<file path="src/rtl/fetch_stage.sv">
// Instruction fetch stage: owns the PC, drives a 1-cycle-latency inst ROM and hands
// {pc, inst} downstream with a valid/stall handshake. Optional macro: FETCH_MISALIGN_TRAP_EN.
module fetch_stage #(
   parameter logic [31:0] RESET_PC = 32'h0000_0000
) (
   input  logic        clock,
   input  logic        reset,
   output logic [31:0] rom_addr_out,
   input  logic [31:0] rom_data_in,
   input  logic        stall_in,
   input  logic        redirect_in,
   input  logic [31:0] redirect_pc_in,
   output logic        valid_out,
   output logic [31:0] inst_out,
   output logic [31:0] pc_out,
   output logic [31:0] pc_plus4_out,
   output logic        fetch_fault_out
);

   localparam int unsigned XLEN = 32;
   localparam logic [XLEN-1:0] PC_STEP = XLEN'(4);
   localparam logic [XLEN-1:0] ALIGN_MASK = ~XLEN'(3);

   typedef enum logic [1:0] {
      ST_EMPTY = 2'd0,
      ST_RUN   = 2'd1,
      ST_SKID  = 2'd2
   } state_t;

   state_t          state;
   state_t          state_next;
   logic [XLEN-1:0] fetch_pc;
   logic [XLEN-1:0] fetch_pc_next;
   logic [XLEN-1:0] pend_pc;
   logic [XLEN-1:0] pend_pc_next;
   logic [XLEN-1:0] skid_inst;
   logic [XLEN-1:0] skid_inst_next;
   logic [XLEN-1:0] inst_next;
   logic [XLEN-1:0] pc_next;
   logic [XLEN-1:0] pc_plus4_next;
   logic            valid_next;
   logic            fault_next;
   logic            slot_free;

`ifdef FETCH_MISALIGN_TRAP_EN
   logic            misalign;
   assign misalign = redirect_in && (redirect_pc_in[1:0] != 2'b00);
`endif

   assign rom_addr_out = fetch_pc;
   assign slot_free    = !valid_out || !stall_in;

   // State register and all datapath registers.
   always_ff @(posedge clock) begin
      if (reset) begin
         state           <= ST_EMPTY;
         fetch_pc        <= RESET_PC;
         pend_pc         <= '0;
         skid_inst       <= '0;
         valid_out       <= 1'b0;
         inst_out        <= '0;
         pc_out          <= '0;
         pc_plus4_out    <= '0;
         fetch_fault_out <= 1'b0;
      end else begin
         state           <= state_next;
         fetch_pc        <= fetch_pc_next;
         pend_pc         <= pend_pc_next;
         skid_inst       <= skid_inst_next;
         valid_out       <= valid_next;
         inst_out        <= inst_next;
         pc_out          <= pc_next;
         pc_plus4_out    <= pc_plus4_next;
         fetch_fault_out <= fault_next;
      end
   end

   // Next-state and next-output logic; redirect outranks stall.
   always_comb begin
      state_next     = state;
      fetch_pc_next  = fetch_pc;
      pend_pc_next   = pend_pc;
      skid_inst_next = skid_inst;
      valid_next     = valid_out;
      inst_next      = inst_out;
      pc_next        = pc_out;
      pc_plus4_next  = pc_plus4_out;
      fault_next     = fetch_fault_out;

      if (fetch_fault_out) begin
         // A trapped fetch stays frozen until reset.
         state_next = ST_EMPTY;
         valid_next = 1'b0;
      end else if (redirect_in) begin
         valid_next = 1'b0;
         state_next = ST_EMPTY;
`ifdef FETCH_MISALIGN_TRAP_EN
         if (misalign) begin
            fault_next = 1'b1;
         end else begin
            fetch_pc_next = redirect_pc_in & ALIGN_MASK;
         end
`else
         fetch_pc_next = redirect_pc_in & ALIGN_MASK;
`endif
      end else begin
         case (state)
            ST_EMPTY: begin
               pend_pc_next  = fetch_pc;
               fetch_pc_next = fetch_pc + PC_STEP;
               state_next    = ST_RUN;
               if (slot_free) begin
                  valid_next = 1'b0;
               end
            end
            ST_RUN: begin
               if (slot_free) begin
                  inst_next     = rom_data_in;
                  pc_next       = pend_pc;
                  pc_plus4_next = pend_pc + PC_STEP;
                  valid_next    = 1'b1;
                  pend_pc_next  = fetch_pc;
                  fetch_pc_next = fetch_pc + PC_STEP;
               end else begin
                  // Park the in-flight word; the read issued this cycle is re-issued later.
                  skid_inst_next = rom_data_in;
                  state_next     = ST_SKID;
               end
            end
            ST_SKID: begin
               if (!stall_in) begin
                  inst_next     = skid_inst;
                  pc_next       = pend_pc;
                  pc_plus4_next = pend_pc + PC_STEP;
                  valid_next    = 1'b1;
                  pend_pc_next  = fetch_pc;
                  fetch_pc_next = fetch_pc + PC_STEP;
                  state_next    = ST_RUN;
               end
            end
            default: begin
               state_next = ST_EMPTY;
               valid_next = 1'b0;
            end
         endcase
      end
   end

endmodule

</file>
<file path="config.mk">
export PLATFORM = ihp-sg13g2
export DESIGN_NAME = fetch_stage
export DESIGN_NICKNAME = d
export VERILOG_FILES = /design/src/rtl/fetch_stage.sv
export SDC_FILE = /design/constraint.sdc
export NUM_CORES = 1
export LEC_CHECK = 0
export BUFFER_PORTS_ARGS = -buffer_cell sg13g2_buf_2
export CAP_MARGIN = 10
export CORE_MARGIN = 25
export CORE_UTILIZATION = 40
export CTS_CLUSTER_SIZE = 5
export DETAILED_ROUTE_END_ITERATION = 16
export PLACE_DENSITY = 0.67
export SLEW_MARGIN = 15
export SYNTH_ARGS = -nofsm -noshare
export SYNTH_HDL_FRONTEND = slang
export SYNTH_SLANG_ARGS = --single-unit
</file>
<file path="constraint.sdc">
create_clock -name clock -period 1.45 [get_ports clock]
set_input_delay 0.145 -clock clock [delete_from_list [all_inputs] [get_ports clock]]
set_output_delay 0.145 -clock clock [all_outputs]
set_load 0.005 [all_outputs]
</file>
# After elaboration in Yosys (flattened, before gate mapping)
# Cells that the tools add are included.
totals:
  reg_bits: 195
  in_bits: 68
  output_inout_bits: 130
  word_cells: 57
classes:
  eq_ne: 8
  muxes: 23
  bitwise_logic: 2
  n_reduce_logical: 14
  add_sub_neg: 2
op_table:
  columns: ["operator", "count"]
  rows:
  - ["2-to-1 mux 32 bit", 11]
  - ["one-hot mux 32 bit (2 select lines)", 3]
  - ["one-hot mux 32 bit (3 select lines)", 2]
  - ["adder 32 x 3 -> 32 bit (second input constant)", 2]
  - ["AND reduction 3 bit", 3]
  - ["!= test 2 bit (second input constant)", 4]
  - ["AND reduction 4 bit", 2]
  - ["!= test 3 bit (second input constant)", 2]
  - ["one-hot mux 2 bit (3 select lines)", 1]
  - ["2-to-1 mux 2 bit", 2]
  - ["nonzero test 4 bit", 1]
  - ["2-to-1 mux 1 bit", 3]
  - ["one-hot mux 1 bit (3 select lines)", 1]
  - ["nonzero test 3 bit", 1]
  - ["== test 2 x 1 -> 1 bit (second input constant)", 1]
  - ["== test 2 bit (second input constant)", 1]
  - ["logical NOT 1 bit", 2]
  - ["logical NOT 2 bit", 1]
  - ["inverter 1 bit", 2]
  - ["AND reduction 2 bit", 1]
  - ["nonzero test 2 bit", 1]
  - ["OR reduction 2 bit", 1]
  - ["logical OR 1 bit", 1]

# Longest topological paths before layout
# Gate-level depths: netlist of run 1.
depth:
  word_depth: 5
  depth_mapped: 9
  depth_no_buf: 5

# Worst setup path after synthesis of run 1
# No wires, ideal clock.
synth_timing:
  kind: "register to register"
  startpoint: "register fetch_pc[2], in the netlist rom_addr_out[2]"
  endpoint: "register fetch_pc[31], in the netlist rom_addr_out[31]"
  t_required_ns: 1.333
  synth_period_minus_slack_ns: 1.206
  path_stages_with_launch: 9
  t_arrival_ns: 1.089
  slack_ns: 0.244
  path_cell_list: "dfrbpq_1 buf_8 and4_1 buf_1 nand4_1 buf_4 nor4_1 xor2_1 a21o_1"
synth_via:
  elab_chain_len: 4
  elab_cells_between_ends: 5
  classes_between: "add/sub (1); mux (4)"
synth_lines:
  columns: ["element", "line_no", "source"]
  rows:
  - ["from (decl)", "32", "logic [XLEN-1:0] fetch_pc;"]
  - ["from (signal assigned)", "67", "fetch_pc <= fetch_pc_next;"]
  - ["adder 32 x 3 -> 32 bit *", "110, 123, 137", null]
  - ["2-to-1 mux 32 bit (on tied branches)", "131, 117", null]
  - ["one-hot mux 32 bit (3 select lines) *", "107", "case (state)"]
  - ["2-to-1 mux 32 bit *", "94", "end else if (redirect_in) begin"]
# Mark *: on every way between the ends. The rest lies on a longest branch, timed or not. The select of a mux whose other input is x is not followed.
# A chain may end at the register's enable or synchronous reset.

# Worst setup path in the final report of run 1
layout_timing:
  startpoint: "register fetch_pc[10], in the netlist rom_addr_out[10]"
  endpoint: "register fetch_pc[20], in the netlist rom_addr_out[20]"
# The elaborated chain is that of the path after synthesis.

==> impl_metrics.json, run 1 <==
{
  "status": "finished with violations",
  "violations": "max-fanout violations",
  "finalHoldViolations": 0,
  "gr-usage-metal2": 0.191,
  "clk_pin_slew_ps": 30,
  "pwr-share-seq": 0.559,
  "synth_flop_cell": "dfrbpq_1",
  "clk_latency_ps": 380,
  "grt_use_total": 0.0797,
  "synth_area_um2": 17000,
  "crit_arrival_ps": 1610,
  "grt_pass1_vias": 8792,
  "tightest_slew_ps": 250,
  "power_density_nw_per_um2": 565,
  "grt_pass1_wl_um": 60100,
  "hold_path_depth": 3,
  "port_buffers": 188,
  "insertedDiodeCount": 0,
  "synthToLayoutAreaGrowth_pct": 35.9,
  "crit_type": "register to register",
  "whs_ps": 26.5,
  "ys_types": 34,
  "hp-start": "stall_in",
  "netlist.top_cell.by_area": "dfrbpq_1",
  "drc": 0,
  "fp.dieW_um": 256,
  "drtIter0Drc": 345,
  "setup_viol": 0,
  "r2r_start": "rom_addr_out[10]",
  "synthCells": 1031,
  "num-fill-cells": 2373,
  "fin_crit_sh": 0.946,
  "ys_seq_area_frac": 0.540,
  "fmax_mhz": 729,
  "maxSlewHeadroom": 0.900,
  "yosysMostFrequentCell": "nand2_1",
  "fin_worst_skew_ps": 8.87,
  "ioPinCount": 198,
  "drt_pass1_iterations": 4,
  "synth.area.top_cells": "dfrbpq_1 54%, nand2_1 9.6%, a21oi_1 7.5%",
  "dp.final_hpwl_um": 31400,
  "die_area_um2": 65600,
  "place_ws_ps": 5.28,
  "taps": 0,
  "hold_path_end": "state[1]",
  "synth.top_cell.area_share": 0.540,
  "route.vias.total": 8256,
  "sw_frac_of_total": 0.166,
  "final_area_um2": 23100,
  "hold_path_class": "input pin to register",
  "yosys-top-cells-count": "225 x nand2_1, 187 x dfrbpq_1, 140 x a21oi_1, 85 x nor2_1, 67 x buf_1",
  "grt_start_max_net_pins": 17,
  "syn_avg_cell_area_um2": 16.5,
  "p_sw_mw": 2.16,
  "antenna_found_initial": 0,
  "ys_seq_elements": 187,
  "grtUsagemetal4": 0,
  "required_ps": 1690,
  "synth_warnings": 1,
  "cts_buffers": 49,
  "gp_congestion": 0.535,
  "placed_area_um2": 20500,
  "die_h_um": 256,
  "core_area_um2": 41900,
  "worst_setup_path_end_kind": "register",
  "cts.sinks": 187,
  "initial_core_util": 0.405,
  "drt_wl_total_um": 39700,
  "finalMaxSlewViolations": 0,
  "nets": 1652,
  "share_comb_of_total_power": 0.063,
  "fin_crit_ps": 1370,
  "rrSetupSlack_ps": 80,
  "metal3_usage": 0.134,
  "vias_per_cell": 5.20,
  "worstSetupStartpointType": "register",
  "worst_slack_ps": 78.5,
  "cp_max_fo": 8,
  "overflow": 0,
  "rr_endpoint": "rom_addr_out[20]",
  "wl_per_cell_um": 25.0,
  "busiest_layer": "Metal2",
  "cap_violations": 0,
  "root_buffer": "buf_8",
  "peakVddDrop_v": 0.0119,
  "cts_tree": "built",
  "drv_fanout": 1,
  "ant_nets": 0,
  "clkPwrFrac": 0.378,
  "rows": 54,
  "drive_above_1_share": 0.171,
  "intPower_mw": 10.9,
  "cts_buffer_depth": 3,
  "r2r_cells": 7,
  "cts_max_level": 5,
  "power_leakage_nw": 1310
}
-- stage by stage --
step | std cells | utilization | power (mW) | setup TNS (ps)
floorplan | 1223 | - | 7.70 | 0
global placement | 1467 | 0.489 | 8.04 | 0
detailed placement | 1469 | 0.489 | 8.05 | 0
CTS | 1584 | 0.550 | 13.1 | 0
global route | 1587 | 0.550 | 13.4 | -20.1
finish | 1587 | 0.550 | 13.0 | 0
-- routing by layer --
layer	wire length (um)	up-vias
Metal5	0	-
Metal3	18300	101
Metal1	-	4502
Metal4	755	0
Metal2	20700	3653
-- worst max-delay path by stage --
stage,start,end,slack [ps],depth (start not counted)
global route,valid_out,rom_addr_out[14],-20,9
finish,rom_addr_out[10],rom_addr_out[20],80,7
global placement,rom_addr_out[10],rom_addr_out[20],130,7
floorplan,rom_addr_out[2],rom_addr_out[31],240,8
detailed placement,state[1],pc_plus4_out[11],5,9
CTS,state[1],pc_plus4_out[11],90,9
-- what timing repair did --
item	4_1_cts	5_1_grt
pin swaps	0	3
setup buffers	0	3
hold endpoints to repair	61	0
resized for setup	1	1
setup endpoints to repair	1	19
hold buffers	61	0
-- state kept, by name, summed over array words and instances, names as in the netlist --
register      flops
valid_out         1
inst_out         32
pc_plus4_out     30
skid_inst        32
state             2
pc_out           30
rom_addr_out     30
pend_pc          30
-- cell families (layout without fill, tap and decap cells) --
kind of cell	count (synthesis)	count (layout)	synth area share
AOI/OAI and AO/OA	191	191	0.103
buffers and inverters	118	482	0.0603
muxes	32	32	0.0342
other	2	194	0.000855
DFF	187	187	0.540
xor gates and xnor gates	56	56	0.0479
and+or+nand+nor	445	445	0.214
-- cell type report --
class / instances / area (um^2) / share of cell area
tie cells: 194 / 1410 / 0.0610
repair buffers: 417 / 4140 / 0.179
clock buffers: 49 / 1500 / 0.0652
clock inverters: 5 / 27.2 / 0.00118
inverters: 11 / 59.9 / 0.00259
flip-flops and latches: 187 / 9160 / 0.397
multi-input cells: 724 / 6780 / 0.294
-- cells in the final DEF (no fill, tap or decap), drive strengths merged --
| cell | synthesis | layout |
|---|---|---|
| nor3 | 53 | 53 |
| tielo | 1 | 7 |
| nor4 | 12 | 12 |
| or2 | 2 | 2 |
| and4 | 10 | 10 |
| nand2b | 2 | 2 |
| a22oi | 2 | 2 |
| nor2b | 3 | 3 |
| inv | 11 | 16 |
| dlygate4sd3 | 0 | 61 |
| and3 | 4 | 4 |
| buf | 107 | 405 |
| dfrbpq | 187 | 187 |
| a21oi | 141 | 141 |
| a21o | 2 | 2 |
| nor2 | 85 | 85 |
| xor2 | 26 | 26 |
| nand2 | 225 | 225 |
| or3 | 1 | 1 |
| nand3 | 21 | 21 |
| mux2 | 32 | 32 |
| and2 | 9 | 9 |
| o21ai | 45 | 45 |
| tiehi | 1 | 187 |
| xnor2 | 30 | 30 |
| a221oi | 1 | 1 |
| or4 | 1 | 1 |
| nand4 | 17 | 17 |
-- power by group through the flow --
| stage | combinational [mW] | sequential [mW] | clock, mW |
|---|---|---|---|
| after global placement | 0.700 | 7.34 | 0 |
| after global routing | 0.919 | 7.29 | 5.22 |
| after floorplan | 0.368 | 7.33 | 0 |
| final | 0.820 | 7.28 | 4.93 |
| after detailed placement | 0.710 | 7.34 | 0 |
| after CTS | 0.820 | 7.28 | 4.99 |
-- critical path, cell delays in order, from the launching register on --
cell and delay, ps:
dfrbpq_1 240, and3_1 190, nand4_1 130, buf_4 130, buf_1 150, nor4_1 200
xnor2_1 130, a21oi_1 80
Power figures use the tool's default switching activity.
==> inputs of run 2 (changes only) <==
--- a/config.mk
+++ b/config.mk
@@ -12,6 +12,7 @@
 export CTS_CLUSTER_SIZE = 5
 export DETAILED_ROUTE_END_ITERATION = 16
 export PLACE_DENSITY = 0.67
+export SETUP_SLACK_MARGIN = 0.2
 export SLEW_MARGIN = 15
 export SYNTH_ARGS = -nofsm -noshare
 export SYNTH_HDL_FRONTEND = slang
==> constraint.sdc (replaced) <==
create_clock -name clock -period 1.45 [get_ports clock]
set_input_delay 0.145 -clock clock [delete_from_list [all_inputs] [get_ports clock]]
set_output_delay 0.145 -clock clock [all_outputs]
set_load 0.02 [all_outputs]
==> run 2 against run 1 <==
Compared with the run above: the run still ends with max-fanout violations unresolved; clock-buffer cell count grew 1; sequential share of layout area is 0.82 points lower; clock power about the same; die area did not move; critical path depth unchanged; wire length rose by 1.0%; final area up 2.2%; cell count grew 1.6%; global-route usage is essentially flat; critical endpoint is now pc_plus4_out[28].
==> impl_metrics.json, run 2 (synthesized netlist as in run 1, its figures left out) <==
{
  "status": "finished with violations",
  "violations": "max-fanout violations",
  "rr_endpoint": "pc_plus4_out[28]",
  "clk_pin_slew_ps": 30,
  "crit_family": "simple AND/OR/NAND/NOR gates",
  "cts_buffer_depth": 3,
  "grt_pass1_vias": 8713,
  "antenna_found_initial": 0,
  "cts_buffers": 49,
  "seq_area_um2": 9170,
  "nets": 1677,
  "grt_pass1_wl_um": 59700,
  "final_cells": 1613,
  "crit_arrival_ps": 1510,
  "overflow": 0,
  "critPathCapture": "pc_plus4_out[28]",
  "drt_pass1_iterations": 4,
  "rrSetupSlack_ps": 190,
  "hold_path_class": "input pin to register",
  "fin_crit_sh": 0.869,
  "drive_above_1_share": 0.208,
  "clk_latency_ps": 370,
  "final_cell_mix": "224 x nand2_1, 223 x buf_2, 187 x tiehi",
  "power_leakage_nw": 1280,
  "dp_cells": 1469,
  "maxSlewHeadroom": 0.889,
  "worstSetupStartpoint": "pend_pc[4]",
  "vias_per_cell": 5.20,
  "path_buf_inv": 2,
  "peakVddDrop_v": 0.0186,
  "cts.sinks": 187,
  "ioPinCount": 198,
  "required_ps": 1700,
  "power_density_nw_per_um2": 557,
  "die_area_um2": 65600,
  "grt_use_total": 0.0793,
  "max_stage_delay_ps": 220,
  "route.vias.total": 8394,
  "finalHoldViolations": 0,
  "fin_setup_tns_ps": 0,
  "taps": 0,
  "r2r_start": "pend_pc[4]",
  "tightest_slew_ps": 277,
  "whs_ps": 25.9,
  "layout_commonest_cell": "nand2_1",
  "drtIter0Drc": 388,
  "drv_fanout": 1,
  "multi_input_area_um2": 6940,
  "crit_cells": 7,
  "num-fill-cells": 2326,
  "core_area_um2": 41900,
  "gp_congestion": 0.528,
  "rsz0062_at_grt": "yes",
  "fp.dieW_um": 256,
  "ant_nets": 0,
  "initial_core_util": 0.405,
  "insertedDiodeCount": 0,
  "fmax_mhz": 794,
  "setup_viol": 0,
  "synthToLayoutAreaGrowth_pct": 39.0,
  "worst_setup_path_end_kind": "register",
  "crit_type": "register to register",
  "drt_wl_total_um": 40100,
  "fin_worst_skew_ps": 5.34,
  "drc": 0,
  "cp_cell_sequence": "nand4_1 -> buf_2 -> buf_1 -> nor4_2 -> nand3_1 -> xor2_1 -> a21oi_1",
  "cap_violations": 0,
  "cts_max_level": 5,
  "crit_slowest_cell": "nor4_2",
  "top_regs": "inst_out: 32 flops, skid_inst: 32 flops",
  "root_buffer": "buf_8",
  "rows": 54,
  "port_buffers": 188,
  "finalMaxSlewViolations": 0,
  "r2r_cells": 7,
  "fin_crit_ps": 1260,
  "dp.final_hpwl_um": 31100,
  "grt_start_max_net_pins": 17,
  "cts_tree": "built",
  "wl_per_cell_um": 24.9,
  "worstSetupStartpointType": "register",
  "cp_max_fo": 5,
  "die_h_um": 256
}
[run 2: cell types whose count changed in the layout (fill, tap and decap cells not counted), sizes merged]
cell / previous run / this run
buf: 405 / 431
[run 2: what timing repair did]
item	CTS	global route
resized for setup	19	45
setup buffers	6	22
endpoints found under the hold margin	61	0
hold buffers	61	0
endpoints found under the setup margin	90	162
pin swaps	6	22
[run 2: report_power, final]
| part | internal [mW] | total (mW) | switching, mW |
|---|---|---|---|
| clock | 3.29 | 4.94 | 1.64 |
| combinational | 0.398 | 0.927 | 0.529 |
| sequential | 7.20 | 7.27 | 0.0687 |
| total | 10.9 | 13.1 | 2.24 |
[run 2: worst min path at each step]
stage                             startpoint               end  slack [ps]  cells past startpoint
after global routing                stall_in          state[1]          20                      3
after CTS                        redirect_in   rom_addr_out[8]           7                      3
final                            redirect_in   rom_addr_out[8]          30                      3
after floorplan           redirect_pc_in[24]  rom_addr_out[24]         240                      2
after global placement         skid_inst[28]     skid_inst[28]         280                      2
after detailed placement       skid_inst[28]     skid_inst[28]         290                      2
[run 2: cell type report]
cell class,instances,share of cell area
flip-flops and latches,187,0.389
multi-input cells,724,0.294
repair buffers,442,0.190
clock buffers,50,0.0641
tie cells,194,0.0597
inverters,11,0.00254
clock inverters,5,0.00115
[run 2: metal layers]
| metal | share of wire | up-vias | track usage | wire (um) |
|---|---|---|---|---|
| Metal1 | - | 4550 | - | - |
| Metal2 | 0.51 | 3718 | 0.188 | 20600 |
| Metal3 | 0.46 | 126 | 0.134 | 18500 |
| Metal4 | 0.025 | 0 | 0.000199 | 997 |
| Metal5 | 0 | - | 0 | 0 |
[run 2: worst register-to-register path: cells and delay by family, from the launching register on]
| kind | cells | stage delay [ps] |
|---|---|---|
| AO/OA/AOI/OAI | 1 | 90 |
| XOR/XNOR | 1 | 150 |
| buffers and inverters | 2 | 220 |
| flip-flops | 1 | 180 |
| AND/OR/NAND/NOR | 3 | 500 |
[run 2: stage by stage]
stage	utilization	power [mW]	setup WS (ps)	cell area, um^2
global placement	0.490	8.12	114	20500
floorplan	-	7.78	204	18400
global route	0.563	13.6	110	23600
CTS	0.553	13.2	201	23200
detailed placement	0.490	8.13	89.3	20500
finish	0.563	13.1	190	23600
==> inputs of run 3 (changes only) <==
--- a/config.mk
+++ b/config.mk
@@ -5,14 +5,14 @@
 export SDC_FILE = /design/constraint.sdc
 export NUM_CORES = 1
 export LEC_CHECK = 0
-export BUFFER_PORTS_ARGS = -buffer_cell sg13g2_buf_2
+export BUFFER_PORTS_ARGS = -buffer_cell sg13g2_buf_1
 export CAP_MARGIN = 10
 export CORE_MARGIN = 25
 export CORE_UTILIZATION = 40
 export CTS_CLUSTER_SIZE = 5
 export DETAILED_ROUTE_END_ITERATION = 16
 export PLACE_DENSITY = 0.67
-export SETUP_SLACK_MARGIN = 0.2
+export SETUP_SLACK_MARGIN = 0.4
 export SLEW_MARGIN = 15
 export SYNTH_ARGS = -nofsm -noshare
 export SYNTH_HDL_FRONTEND = slang
==> run 3 against run 2 <==
Compared with the run above: setup slack better by 7.6 ps; power is 1.9% higher; cell count is 4.0% higher; the flow still finishes with violations (max-fanout violations); sequential power hardly changed; combinational power is 26% higher; non-clock buffer count is 64 higher; largest cell class unchanged; flip-flop and latch count stayed put; final area is 14% higher.
==> impl_metrics.json, run 3 (synthesized netlist as in run 1, its figures left out) <==
{
  "grt_use_total": 0.0851,
  "port_buffers": 188,
  "grt_start_max_net_pins": 17,
  "rows": 54,
  "gp_congestion": 0.549,
  "worstSetupStartpointType": "register",
  "core_area_um2": 41900,
  "drtIter0Drc": 485,
  "final_cell_mix": "313 x buf_1, 187 x tiehi, 165 x dfrbpq_1",
  "cts_max_level": 5,
  "cts_buffer_depth": 3,
  "setup_viol": 0,
  "dp_cells": 1463,
  "wl_per_cell_um": 26.3,
  "crit_arrival_ps": 1500,
  "drt_wl_total_um": 44100,
  "grt_pass1_wl_um": 64200,
  "overflow": 0,
  "fmax_mhz": 799,
  "cp_max_fo": 4,
  "dp.final_hpwl_um": 30900,
  "power_density_nw_per_um2": 498,
  "status": "finished with violations",
  "maxSlewHeadroom": 0.892,
  "die_h_um": 256,
  "required_ps": 1700,
  "rsz0062_at_grt": "yes",
  "antenna_found_initial": 0,
  "fin_worst_skew_ps": 7.54,
  "fp.dieW_um": 256,
  "ant_nets": 0,
  "drive_above_1_share": 0.311,
  "cts.sinks": 187,
  "vias_per_cell": 5.37,
  "fin_crit_sh": 0.864,
  "finalMaxSlewViolations": 0,
  "fin_crit_ps": 1250,
  "grt_pass1_vias": 9173,
  "nets": 1741,
  "synthToLayoutAreaGrowth_pct": 58.4,
  "cts_tree": "built",
  "layout_commonest_cell": "buf_1",
  "cts_buffers": 49,
  "initial_core_util": 0.405,
  "route.vias.total": 9006,
  "drv_fanout": 1,
  "peakVddDrop_v": 0.00717,
  "top_regs": "inst_out: 32 flops, skid_inst: 32 flops",
  "violations": "max-fanout violations",
  "hold_path_class": "input pin to register",
  "crit_type": "register to register",
  "tightest_slew_ps": 271,
  "ioPinCount": 198,
  "taps": 0,
  "drt_pass1_iterations": 5,
  "worst_setup_path_end_kind": "register",
  "clk_pin_slew_ps": 30,
  "insertedDiodeCount": 0,
  "fin_setup_tns_ps": 0,
  "final_cells": 1677,
  "finalHoldViolations": 0,
  "cap_violations": 0,
  "power_leakage_nw": 1180,
  "die_area_um2": 65600,
  "clk_latency_ps": 380,
  "root_buffer": "buf_8",
  "drc": 0
}
==> run 3: worst max-delay path: stages, from the launching register on <==
cell	delay (ps)
dfrbpq_2	180
and4_1	180
nand4_1	140
buf_4	120
buf_1	80
buf_8	80
nor4_2	130
xnor2_1	140
o21ai_1	70
==> run 3: path summary, 6_finish.rpt <==
path         cells past startpoint               end            start  slack [ps]
max                              8  rom_addr_out[26]  rom_addr_out[5]         200
min                              3     skid_inst[18]            reset          30
min reg2reg                      2        pc_out[20]       pc_out[20]         290
max reg2reg                      8  rom_addr_out[26]  rom_addr_out[5]         200
==> run 3: stage by stage <==
stage               hold slack (ps)  power [mW]  setup WS [ps]  utilization  cell area (um^2)
floorplan                       241        7.79            244            -             18500
global placement                284        8.07            112        0.482             20200
detailed placement              289        8.08           76.7        0.482             20200
CTS                            3.33        13.4            266        0.615             25800
global route                   3.68        13.8            159        0.641             26900
finish                         29.3        13.4            198        0.641             26900
==> run 3: power breakdown <==
group          switching [mW]  internal [mW]
combinational           0.631          0.542
sequential             0.0723           7.21
clock                    1.64           3.29
total                    2.34           11.0
==> run 3: layout make-up <==
class,count,area [um^2]
inverter,11,59.9
fill,1973,15000
clock buffer,50,1510
timing repair buffer,506,6430
clock inverter,5,27.2
sequential,187,9200
multi-input combinational,724,8260
tie,194,1410
==> run 3: repair_timing <==
item / in CTS / in global routing
cloned: 0 / 0
setup endpoints to repair: 184 / 203
setup buffers: 73 / 26
pin swaps: 171 / 111
hold buffers: 60 / 0
gates resized for setup: 389 / 157
endpoints found under the hold margin: 60 / 0
==> run 3: per-layer routing <==
layer / track usage / wire length, um / share of wire
Metal5: 0 / 23 / 0.00052
Metal4: 0 / 1370 / 0.031
Metal2: 0.215 / 23900 / 0.54
Metal3: 0.133 / 18800 / 0.43
